`src/rtl/voice_alloc.sv`:
```
// Polyphonic voice allocator: turns note on/off pulses into per-voice gate events,
// stealing the least recently allocated voice when every slot is busy.
module voice_alloc #(
  parameter int NVOICES = 8,
  parameter int VW      = 3
) (
  input  logic               clk96,
  input  logic               rst_n,
  input  logic               note_pressed,
  input  logic               note_released,
  input  logic [6:0]         note,
  input  logic [6:0]         velocity,
  input  logic [3:0]         channel,
  input  logic               panic,
  output logic               ev_valid,
  input  logic               ev_ready,
  output logic [VW-1:0]      ev_voice,
  output logic               ev_gate,
  output logic [6:0]         ev_note,
  output logic [6:0]         ev_velocity,
  output logic [NVOICES-1:0] voice_active,
  output logic               overflow
);

  typedef enum logic [1:0] {IDLE, LOOKUP, EMIT_OFF, EMIT_ON} state_t;

  state_t                       state;
  logic [NVOICES-1:0][6:0]      tnote;
  logic [NVOICES-1:0][3:0]      tchan;
  logic [NVOICES-1:0][VW-1:0]   tage;

  logic [6:0]    lat_note, lat_vel;
  logic [3:0]    lat_chan;
  logic          lat_press, pend_on;

  logic          do_press, do_rel;
  logic          hit, free;
  logic [VW-1:0] hit_idx, free_idx, old_idx, sel, max_age;

  // velocity 0 on a press is a release; a real press outranks a coincident release
  assign do_press = note_pressed && (velocity != 7'd0);
  assign do_rel   = note_released || (note_pressed && (velocity == 7'd0));

  always_comb begin
    hit = 1'b0; hit_idx = '0;
    free = 1'b0; free_idx = '0;
    for (int i = NVOICES-1; i >= 0; i--) begin
      if (voice_active[i] && tnote[i] == lat_note && tchan[i] == lat_chan) begin
        hit = 1'b1; hit_idx = VW'(i);
      end
      if (!voice_active[i]) begin
        free = 1'b1; free_idx = VW'(i);
      end
    end
    old_idx = '0; max_age = '0;
    for (int i = 0; i < NVOICES; i++) begin
      if (tage[i] > max_age) begin
        max_age = tage[i]; old_idx = VW'(i);
      end
    end
    sel = hit ? hit_idx : (free ? free_idx : old_idx);
  end

  always_ff @(posedge clk96 or negedge rst_n) begin
    if (!rst_n) begin
      state        <= IDLE;
      tnote        <= '0;
      tchan        <= '0;
      tage         <= '0;
      voice_active <= '0;
      lat_note     <= '0;
      lat_vel      <= '0;
      lat_chan     <= '0;
      lat_press    <= 1'b0;
      pend_on      <= 1'b0;
      ev_valid     <= 1'b0;
      ev_voice     <= '0;
      ev_gate      <= 1'b0;
      ev_note      <= '0;
      ev_velocity  <= '0;
      overflow     <= 1'b0;
    end else if (panic) begin
      state        <= IDLE;
      voice_active <= '0;
      tage         <= '0;
      pend_on      <= 1'b0;
      ev_valid     <= 1'b0;
    end else begin
      if ((note_pressed || note_released) && state != IDLE)
        overflow <= 1'b1;
      case (state)
        IDLE: begin
          if (do_press || do_rel) begin
            lat_note  <= note;
            lat_vel   <= velocity;
            lat_chan  <= channel;
            lat_press <= do_press;
            state     <= LOOKUP;
          end
        end
        LOOKUP: begin
          if (lat_press) begin
            // ages stay a dense 0..k-1 ranking of the active slots
            for (int i = 0; i < NVOICES; i++)
              if (voice_active[i] && VW'(i) != sel &&
                  (!voice_active[sel] || tage[i] < tage[sel]))
                tage[i] <= tage[i] + VW'(1);
            tage[sel]         <= '0;
            voice_active[sel] <= 1'b1;
            tnote[sel]        <= lat_note;
            tchan[sel]        <= lat_chan;
            ev_voice          <= sel;
            ev_valid          <= 1'b1;
            if (!hit && !free) begin
              ev_gate     <= 1'b0;
              ev_note     <= tnote[sel];
              ev_velocity <= '0;
              pend_on     <= 1'b1;
              state       <= EMIT_OFF;
            end else begin
              ev_gate     <= 1'b1;
              ev_note     <= lat_note;
              ev_velocity <= lat_vel;
              state       <= EMIT_ON;
            end
          end else if (hit) begin
            for (int i = 0; i < NVOICES; i++)
              if (voice_active[i] && VW'(i) != hit_idx && tage[i] > tage[hit_idx])
                tage[i] <= tage[i] - VW'(1);
            tage[hit_idx]         <= '0;
            voice_active[hit_idx] <= 1'b0;
            ev_voice    <= hit_idx;
            ev_gate     <= 1'b0;
            ev_note     <= lat_note;
            ev_velocity <= '0;
            ev_valid    <= 1'b1;
            pend_on     <= 1'b0;
            state       <= EMIT_OFF;
          end else begin
            state <= IDLE;
          end
        end
        EMIT_OFF: begin
          if (ev_ready) begin
            if (pend_on) begin
              ev_gate     <= 1'b1;
              ev_note     <= lat_note;
              ev_velocity <= lat_vel;
              pend_on     <= 1'b0;
              state       <= EMIT_ON;
            end else begin
              ev_valid <= 1'b0;
              state    <= IDLE;
            end
          end
        end
        EMIT_ON: begin
          if (ev_ready) begin
            ev_valid <= 1'b0;
            state    <= IDLE;
          end
        end
        default: state <= IDLE;
      endcase
    end
  end

endmodule

```
`config.mk`:
```
export PLATFORM = ihp-sg13g2
export DESIGN_NAME = voice_alloc
export DESIGN_NICKNAME = d
export VERILOG_FILES = /design/src/rtl/voice_alloc.sv
export SDC_FILE = /design/constraint.sdc
export NUM_CORES = 1
export LEC_CHECK = 0
export ABC_AREA = 1
export BUFFER_PORTS_ARGS = -buffer_cell sg13g2_buf_4
export CAP_MARGIN = 20
export CORE_UTILIZATION = 30
export DETAILED_ROUTE_END_ITERATION = 12
export PLACE_DENSITY_LB_ADDON = 0.12
export REMOVE_ABC_BUFFERS = 1
export SETUP_SLACK_MARGIN = 0.1
export SYNTH_ARGS = -nofsm -noshare
export SYNTH_HDL_FRONTEND = slang
export SYNTH_SLANG_ARGS = --single-unit
```
`constraint.sdc`:
```
create_clock -name clk96 -period 7.4 [get_ports clk96]
set_input_delay 1.48 -clock clk96 [delete_from_list [all_inputs] [get_ports clk96]]
set_output_delay 1.48 -clock clk96 [all_outputs]
set_load 0.01 [all_outputs]
```
# Word level (Yosys, flattened, before mapping)
# Cells that the tools add are included.
# Widths: inputs -> output; s select.
[word_totals]
regBits = 162
[op_classes]
addsub = 16
order_cmp = 28
eq_ne = 42
muxes = 190
bitwise_logic = 8
reduce_logical = 89
[op_table]
columns = ["operator", "count"]
rows = [
  ["$mux 3", 109],
  ["$mux 24", 4],
  ["$mux 7", 12],
  ["$bwmux 56", 1],
  ["$eq 7x7->1", 8],
  ["$logic_and 1x1->1", 54],
  ["$and 24x24->24", 2],
  ["$not 24->24", 2],
  ["$gt 3x3->1", 15],
  ["$mux 1", 35],
  ["$bwmux 32", 1],
  ["$eq 4x4->1", 8],
  ["$mux 8", 4],
  ["$pmux 7 s2", 2],
  ["$add 3x1->3 const B", 8],
  ["$lt 3x3->1", 8],
  ["$ne 3x3->1 const A", 8],
  ["$sub 3x1->3 const B", 8],
  ["$bmux 7 s3", 1],
  ["$demux 7 s3", 1],
  ["$bmux 3 s3", 2],
  ["$demux 3 s3", 2],
  ["$ne 3x3->1 const B", 5],
  ["$mux 2", 7],
  ["32 further kinds", 66],
]

# Logic depth before layout (Yosys ltp)
# Gate-level depths: netlist of run 1.
[logic_depth]
ltp_word = 31
ltp_mapped = 47

# Least setup slack after synthesis of run 1
# Ideal clock, no wire load.
[synth_timing]
path_kind = "register to register"
startpoint = "reg tage[5] in the netlist's numbering"
endpoint = "reg tage[5] in the netlist's numbering"
setup_time_ps = 123
arrival_time_ps = 2946
slack_ps = 4331
path_stages_with_launch = 39
n_path_buf = 3
period_less_slack_ps = 3069
cell_sequence = "dfrbpq_1 buf_16 inv_8 nand2_2 nand3_1 nand2_2 nand2_2 nand3_1 nand4_1 nand2_2 mux2_2 nand2_2 nand4_1 nand2_2 mux2_2 nor2_2 o21ai_1 nand2_2 [... 3 more ...] nand2_2 nand2_2 nor2_2 nor2b_2 buf_8 nand2_1 nand2_1 nor2_2 nand2_2 buf_8 nor2_1 nor2_2 nand2_2 nand2_2 nand4_1 nand2_1 nand3_1 a21oi_1"
[synth_between]
elab_chain_cells = 29
[synth_lines]
columns = ["item", "line", "text"]
rows = [
  ["start, declared", "30", "logic [NVOICES-1:0][VW-1:0] tage;"],
  ["start signal, assigned by index", "107", "tage[i] <= tage[i] + VW'(1);"],
  ["start signal, assigned by index", "129", "tage[i] <= tage[i] - VW'(1);"],
  ["$gt 3x3->1", "57", "if (tage[i] > max_age) begin"],
  ["$mux 3", "57", ""],
  ["$gt 3x3->1", "57", ""],
  ["$mux 3", "57", ""],
  ["$gt 3x3->1", "57", ""],
  ["$mux 3", "57", ""],
  ["$gt 3x3->1", "57", ""],
  ["$mux 3", "57", ""],
  ["[... 13 more ...]", "--", ""],
  ["$mux 3", "105", "if (voice_active[i] && VW'(i) != sel &&"],
  ["$mux 3", "102", "if (lat_press) begin"],
  ["$mux 3", "91", "case (state)"],
  ["$mux 3", "82", "end else if (panic) begin"],
  ["$and 24x24->24 (no source line)", "--", ""],
  ["$mux 24 (*)", "102", ""],
  ["$mux 24 (*)", "91", ""],
  ["$mux 24 (*)", "82", ""],
]
# Every way passes the cells marked *; elsewhere a longest branch is shown, timed or not. The select of a mux whose other input is x is not followed.
# A chain may end at the register's enable or synchronous reset.

# Worst setup path after layout of run 1
[layout_timing]
startpoint = "reg tage[2] in the netlist's numbering"
endpoint = "reg tage[20] in the netlist's numbering"
[layout_between]
elab_chain_cells = 31
[layout_lines]
columns = ["item", "line"]
rows = [
  ["$gt 3x1->1", "57"],
  ["$mux 3", "57"],
  ["$gt 3x3->1", "57"],
  ["$mux 3", "57"],
  ["$gt 3x3->1", "57"],
  ["$mux 3", "57"],
  ["$gt 3x3->1", "57"],
  ["$mux 3", "57"],
  ["[... 15 more ...]", "--"],
  ["$mux 3", "105"],
  ["$mux 3", "102"],
  ["$mux 3", "91"],
  ["$mux 3", "82"],
  ["$and 24x24->24 (no source line)", "--"],
  ["$mux 24 (*)", "102"],
  ["$mux 24 (*)", "91"],
  ["$mux 24 (*)", "82"],
]
# Marked as above.

==> results of run 1 <==
[power groups by stage]
stage               Clock, mW  Sequential (mW)  Combinational [mW]
floorplan                   0             1.63               0.838
detailed placement          0             1.61                1.48
CTS                     0.976             1.60                1.48
global route             1.02             1.62                1.65
finish                  0.968             1.60                1.48
global placement            0             1.61                1.49
[per-stage QoR]
stage	std cells	hold WS [ns]	cell area [um2]
after global routing	1826	0.296	23400
after global placement	1775	0.281	21900
after CTS	1826	0.290	23400
after floorplan	1582	0.268	20100
final	1826	0.287	23400
after detailed placement	1775	0.281	21900
[state kept, by name, indices dropped and copies added (netlist names)]
register	cells
ev_gate	1
ev_note	7
ev_valid	1
ev_velocity	7
ev_voice	3
lat_chan	4
lat_note	7
lat_press	1
lat_vel	7
overflow	1
pend_on	1
state	2
tage	24
tchan	32
tnote	56
voice_active	8
[synthesized netlist by cell type]
| library cell | instances | area, um2 |
|---|---|---|
| inv_8 | 1 | 18.1 |
| nand3b_1 | 4 | 50.8 |
| a21oi_1 | 105 | 953 |
| inv_4 | 2 | 21.8 |
| xor2_1 | 13 | 189 |
| or2_1 | 1 | 9.07 |
| nand2b_1 | 32 | 290 |
| o21ai_1 | 170 | 1540 |
| a21oi_2 | 9 | 131 |
| nor3_2 | 1 | 16.3 |
| nand2b_2 | 1 | 14.5 |
| nor3_1 | 18 | 163 |
| buf_1 | 82 | 595 |
| and2_1 | 4 | 36.3 |
| nand3_1 | 79 | 717 |
| a21o_1 | 3 | 38.1 |
| nand2_1 | 331 | 2400 |
| and3_1 | 5 | 63.5 |
| inv_1 | 168 | 914 |
| mux2_2 | 2 | 39.9 |
| dfrbpq_1 | 162 | 7940 |
| nor2b_2 | 4 | 50.8 |
| buf_4 | 4 | 58.1 |
| nor2_1 | 181 | 1310 |
| buf_8 | 7 | 165 |
| buf_2 | 16 | 145 |
| nor2b_1 | 17 | 154 |
| nand4_1 | 63 | 686 |
| or4_1 | 2 | 29.0 |
| buf_16 | 1 | 45.4 |
| a22oi_1 | 72 | 781 |
| nor4_1 | 25 | 272 |
| xnor2_1 | 26 | 377 |
| nor2_2 | 18 | 196 |
| inv_2 | 4 | 29.0 |
| a221oi_1 | 11 | 160 |
| nand2_2 | 48 | 523 |
[final cells by class]
class                   count  area (um2)
fillers                  4665       45700
multi-input cells        1245       11200
flip-flops and latches    162        7940
repair buffers            193        1770
clock buffers              49        1500
inverters                 175         983
clock inverters             2        10.9
[critical path: cells and delay by family (launching register included)]
kind                   cells  cell delay (ns)
AO/OA/AOI/OAI              2             0.18
AND/OR/NAND/NOR           30             2.52
flip-flops                 1             0.22
buffers and inverters      5             0.74
multiplexers               2             0.41
[metal layers]
| metal | vias to the layer above | share of wire | GRT usage |
|---|---|---|---|
| Metal2 | 5778 | 0.51 | 0.215 |
| Metal3 | 402 | 0.45 | 0.143 |
| Metal4 | 6 | 0.043 | 0.00236 |
| Metal1 | 6023 | - | - |
| Metal5 | - | 0.0014 | 0.000307 |
[logic make-up after synthesis]
logic type / after synthesis / share of synthesized area
xor gates and xnor gates: 39 / 0.0268
AOI/OAI and AO/OA: 370 / 0.171
DFF: 162 / 0.376
muxes: 2 / 0.00189
and+or+nand+nor: 834 / 0.331
buffers and inverters: 285 / 0.0943
[worst min path at each step]
stage | to | startpoint | cells past startpoint | slack (ns)
floorplan | pend_on | pend_on | 2 | 0.27
global placement | tchan[0] | tchan[0] | 2 | 0.28
detailed placement | lat_vel[4] | lat_vel[4] | 2 | 0.28
CTS | lat_vel[4] | lat_vel[4] | 2 | 0.29
global route | lat_vel[2] | lat_vel[2] | 2 | 0.30
finish | lat_vel[4] | lat_vel[4] | 2 | 0.29
==> run metrics, run 1 <==
die extent in y=300 um; DRT antenna net count=0; Sw Pwr=1.46 mW; number of clock sinks=162; CTS Buf Count=49; pre-CTS setup slack=3.18 ns; fin crit share=0.570; Seq cells post-synth=162; R2R cell count=39; reg2reg setup slack=3.18 ns; RR Endpoint=tage[20]; core area=69,100 um2; Yosys warnings=1; Worst-Margin Slew=0.623 ns; wl on Metal2=31,100 um; Distinct cells, synth=37; CP startpoint=tage[2]; CTS tree=built; Mean Syn Cell Area=12.5 um2; Clk pwr share=0.239; relative slew slack=0.752; CP max stage delay=0.22 ns; drt via density=6.69; Mapped Cells=1,692; row cnt=69; drt wl/cell=33.6 um; area of the mapped netlist=21,100 um2; # Max-Cap Violations=0; Seq pwr share=0.395; Die ar.=90,200 um2; DR iter-0 viols=869; fin nets=1,850; max-fanout violation count=1; final total power=4.05 mW; startpoint of the worst register-to-register path=tage[2]; failing checks=max-fanout violations; Final setup viols=0; Fin Setup TNS=0 ns; total track usage=0.0884; IO Count=52; largest net degree at the start of global routing=17; Initial Utilization=0.306; later-pin clock latency in the skew report=0.38 ns; type of the most critical hold path=register to register; setup bufs post-CTS=0; RSZ-0062 raised after global routing=no; Comb pwr share=0.366; layout cell share with drive strength beyond 1=0.104; fin util=0.339; clock root cell=buf_8; Pleak=2940 nW; vias in the first global route=11,972; CP endpoint kind=register; WL final=61,300 um; Max FO, Critical Path=8; most frequent cells in the layout=331 x nand2_1, 181 x nor2_1, 170 x inv_1, 170 x o21ai_1, 162 x dfrbpq_1; drt pass-1 iters=5; # Taps=0; diode count=0; Longest Clk Path Bufs=3; DRC Markers=0; H-tree depth=5; leading cell type in the layout, fill and taps excluded=nand2_1; Critical Path Sink=tage[20]; area grow syn2layout=10.8%; Post-CTS Hold Fix Bufs=0; crit-path most repeated cell=nand2_1; WP data arrival=4.46 ns; hpwl dp=48,500 um; CP Launch Type=register; clk slew on worst S/H paths=0.03 ns; status=complete, but fails checks; worst setup margin=3.18 ns; post-layout min period=4.22 ns; FMAX=237 MHz; die extent in x=300 um; Critical Path RT=7.65 ns; Sw Ratio=0.361; Int Pwr=2.58 mW; PwrDens=173 nW/um2; worst vdd ir=4090 uV; sequential-to-total area share from yosys stat=0.376; critical path class=register to register; Port Buf Inserts=51; Hold Violations, Final=0; routed vias=12,209; initial antenna violation count=0; total gr overflow=0; Worst Clk Skew=0.0127 ns; Max stage delay cell, worst path=dfrbpq_1; Final GP Congestion=0.500; global-route wire length before repair=89,800 um; DR WL Metal3=27,500 um; number of gates resized after cts=0; Metal4 WL=2640 um; max-slew violations=0
(Power assumes the default switching activity.)
==> run 2, diff against run 1 <==
==> constraint.sdc (replaced) <==
create_clock -name clk96 -period 3.5 [get_ports clk96]
set_input_delay 0.7 -clock clk96 [delete_from_list [all_inputs] [get_ports clk96]]
set_output_delay 0.7 -clock clk96 [all_outputs]
set_load 0.01 [all_outputs]
==> run 2 against run 1 <==
Effect of this change: setup slack got worse by 3.3 ns; total power rose by 120%; die area did not move; clock power rose by 110%; critical path depth rose by 4; the run ends with max-fanout violations, negative setup slack unresolved; core utilization rose by 3.1 points.
==> run metrics, run 2 (same netlist as run 1, synthesis figures left out) <==
PwrDens=347 nW/um2 (was 173 nW/um2); biggest regs=tnote: 56 flops, tchan: 32 flops, tage: 24 flops (unchanged); fin nets=2,015 (was 1,850); diode count=0 (unchanged); largest net degree at the start of global routing=17 (unchanged); Longest Clk Path Bufs=3 (unchanged); leading cell type in the layout, fill and taps excluded=nand2_1 (unchanged); die extent in y=300 um (unchanged); R2R cell count=43 (was 39); drt via density=6.40 (was 6.69); total area of sequential cells=7940 um2 (about the same); max reg flops=56 (unchanged); Worst Clk Skew=0.0117 ns (was 0.0127 ns); Die ar.=90,200 um2 (unchanged); post-layout min period=3.57 ns (was 4.22 ns); Multi-input gate area=11,400 um2 (was 11,200 um2); WL final=62,500 um (was 61,300 um); global-route wire length before repair=91,900 um (was 89,800 um); critical path depth=43 (was 39); clock root cell=buf_8 (unchanged); number of clock sinks=162 (unchanged); Critical Path RT=3.76 ns (was 7.65 ns); Hold Violations, Final=0 (unchanged); layout cell share with drive strength beyond 1=0.167 (was 0.104); final total power=8.87 mW (was 4.05 mW); # fillers=4,617 (was 4,665); RSZ-0062 raised after global routing=yes (was no); total gr overflow=0 (unchanged); fin crit share=1.02 (was 0.570); fin area=25,600 um2 (was 23,400 um2); worst path bufs/invs=21 (was 5); pre-CTS setup slack=-0.0791 ns (was 3.18 ns); Port Buf Inserts=51 (unchanged); DR iter-0 viols=778 (was 869); CTS tree=built (unchanged); CTS Buf Count=49 (unchanged); row cnt=69 (unchanged); critical path class=register to register (unchanged); Pleak=2830 nW (was 2940 nW); Fin Setup TNS=-0.109 ns (was 0 ns); Max stage delay cell, worst path=mux2_2 (was dfrbpq_1); drt wl/cell=31.4 um (was 33.6 um); later-pin clock latency in the skew report=0.39 ns (was 0.38 ns); vias in the first global route=12,545 (was 11,972); drt pass-1 iters=4 (was 5); most frequent cells in the layout=307 x nand2_1, 220 x buf_1, 173 x nor2_1, 170 x o21ai_1, 167 x inv_1 (was 331 x nand2_1, 181 x nor2_1, 170 x inv_1, 170 x o21ai_1, 162 x dfrbpq_1); WP data arrival=3.83 ns (was 4.46 ns); Largest delay share family, worst path=simple AND/OR/NAND/NOR gates (unchanged); H-tree depth=5 (unchanged); die extent in x=300 um (unchanged); worst vdd ir=4690 uV (was 4090 uV); wl on Metal2=32,200 um (was 31,100 um); initial antenna violation count=0 (unchanged); Largest Register=tnote (unchanged); Final GP Congestion=0.505 (was 0.500); area grow syn2layout=21.0% (was 10.8%); routed vias=12,740 (was 12,209); clk slew on worst S/H paths=0.03 ns (about the same); DRT antenna net count=0 (unchanged); Initial Utilization=0.306 (unchanged); failing checks=max-fanout violations, negative setup slack (was max-fanout violations); CP endpoint kind=register (unchanged); DR WL Metal3=27,800 um (was 27,500 um); DRC Markers=0 (unchanged); CP Launch Type=register (unchanged); hold depth=2 (unchanged); placed inst area=22,800 um2 (was 21,900 um2); worst setup margin=-0.0734 ns (was 3.18 ns); IO Count=52 (unchanged); Max FO, Critical Path=5 (was 8); hold_ws=0.290 ns (was 0.287 ns); # Taps=0 (unchanged); type of the most critical hold path=register to register (unchanged); max-slew violations=0 (unchanged); relative slew slack=0.791 (was 0.752); status=complete, but fails checks (unchanged); max-fanout violation count=1 (unchanged); Metal4 WL=2450 um (was 2640 um); CP max stage delay=0.21 ns (was 0.22 ns); hpwl dp=49,400 um (was 48,500 um); core area=69,100 um2 (unchanged); Final setup viols=5 (was 0); Worst-Margin Slew=0.523 ns (was 0.623 ns); FMAX=280 MHz (was 237 MHz); total track usage=0.0896 (was 0.0884); crit-path most repeated cell=buf_1 (was nand2_1); # Max-Cap Violations=0 (unchanged)
## run 2: through the flow
stage,utilization,instances
2_1_floorplan,-,1582
3_3_place_gp,0.330,1863
5_1_grt,0.370,1991
4_1_cts,0.358,1961
3_5_place_dp,0.330,1863
6_report,0.370,1991
## run 2: layout make-up
cell class | count | area share
multi-input cells | 1245 | 0.446
clock buffers | 49 | 0.0588
repair buffers | 358 | 0.145
inverters | 175 | 0.0387
clock inverters | 2 | 0.000426
flip-flops and latches | 162 | 0.311
## run 2: routing by layer
| layer | vias up | part of all wire | track usage |
|---|---|---|---|
| Metal5 | - | 0.00067 | 0 |
| Metal4 | 4 | 0.039 | 0.00146 |
| Metal2 | 6014 | 0.52 | 0.218 |
| Metal1 | 6354 | - | - |
| Metal3 | 368 | 0.44 | 0.146 |
## run 2: tightest hold or removal path, cell delays in order (launching register included)
cell	delay [ns]
dfrbpq_1	0.17
nand2_1	0.04
o21ai_1	0.04
## run 2: path summary, 6_finish.rpt
kind                               endpoint       from  slack [ns]
min in group asynchronous         tchan[24]      rst_n        0.57
worst max-delay path            ev_voice[2]    tage[3]       -0.07
worst min register to register    tchan[26]  tchan[26]        0.29
worst max register to register  ev_voice[2]    tage[3]       -0.07
worst min-delay path              tchan[26]  tchan[26]        0.29
max in group asynchronous         tnote[45]      rst_n        2.04
## run 2: timing repair
item,CTS,global route
hold endpoints to repair,0,0
hold buffers,0,0
resized for setup,19,114
setup buffers,47,30
pin swaps,18,31
setup endpoints to repair,69,107
## run 2: power by group
group          internal (mW)  switching [mW]
clock network           1.36           0.677
registers               3.10           0.274
logic                   1.26            2.20
total                   5.71            3.16
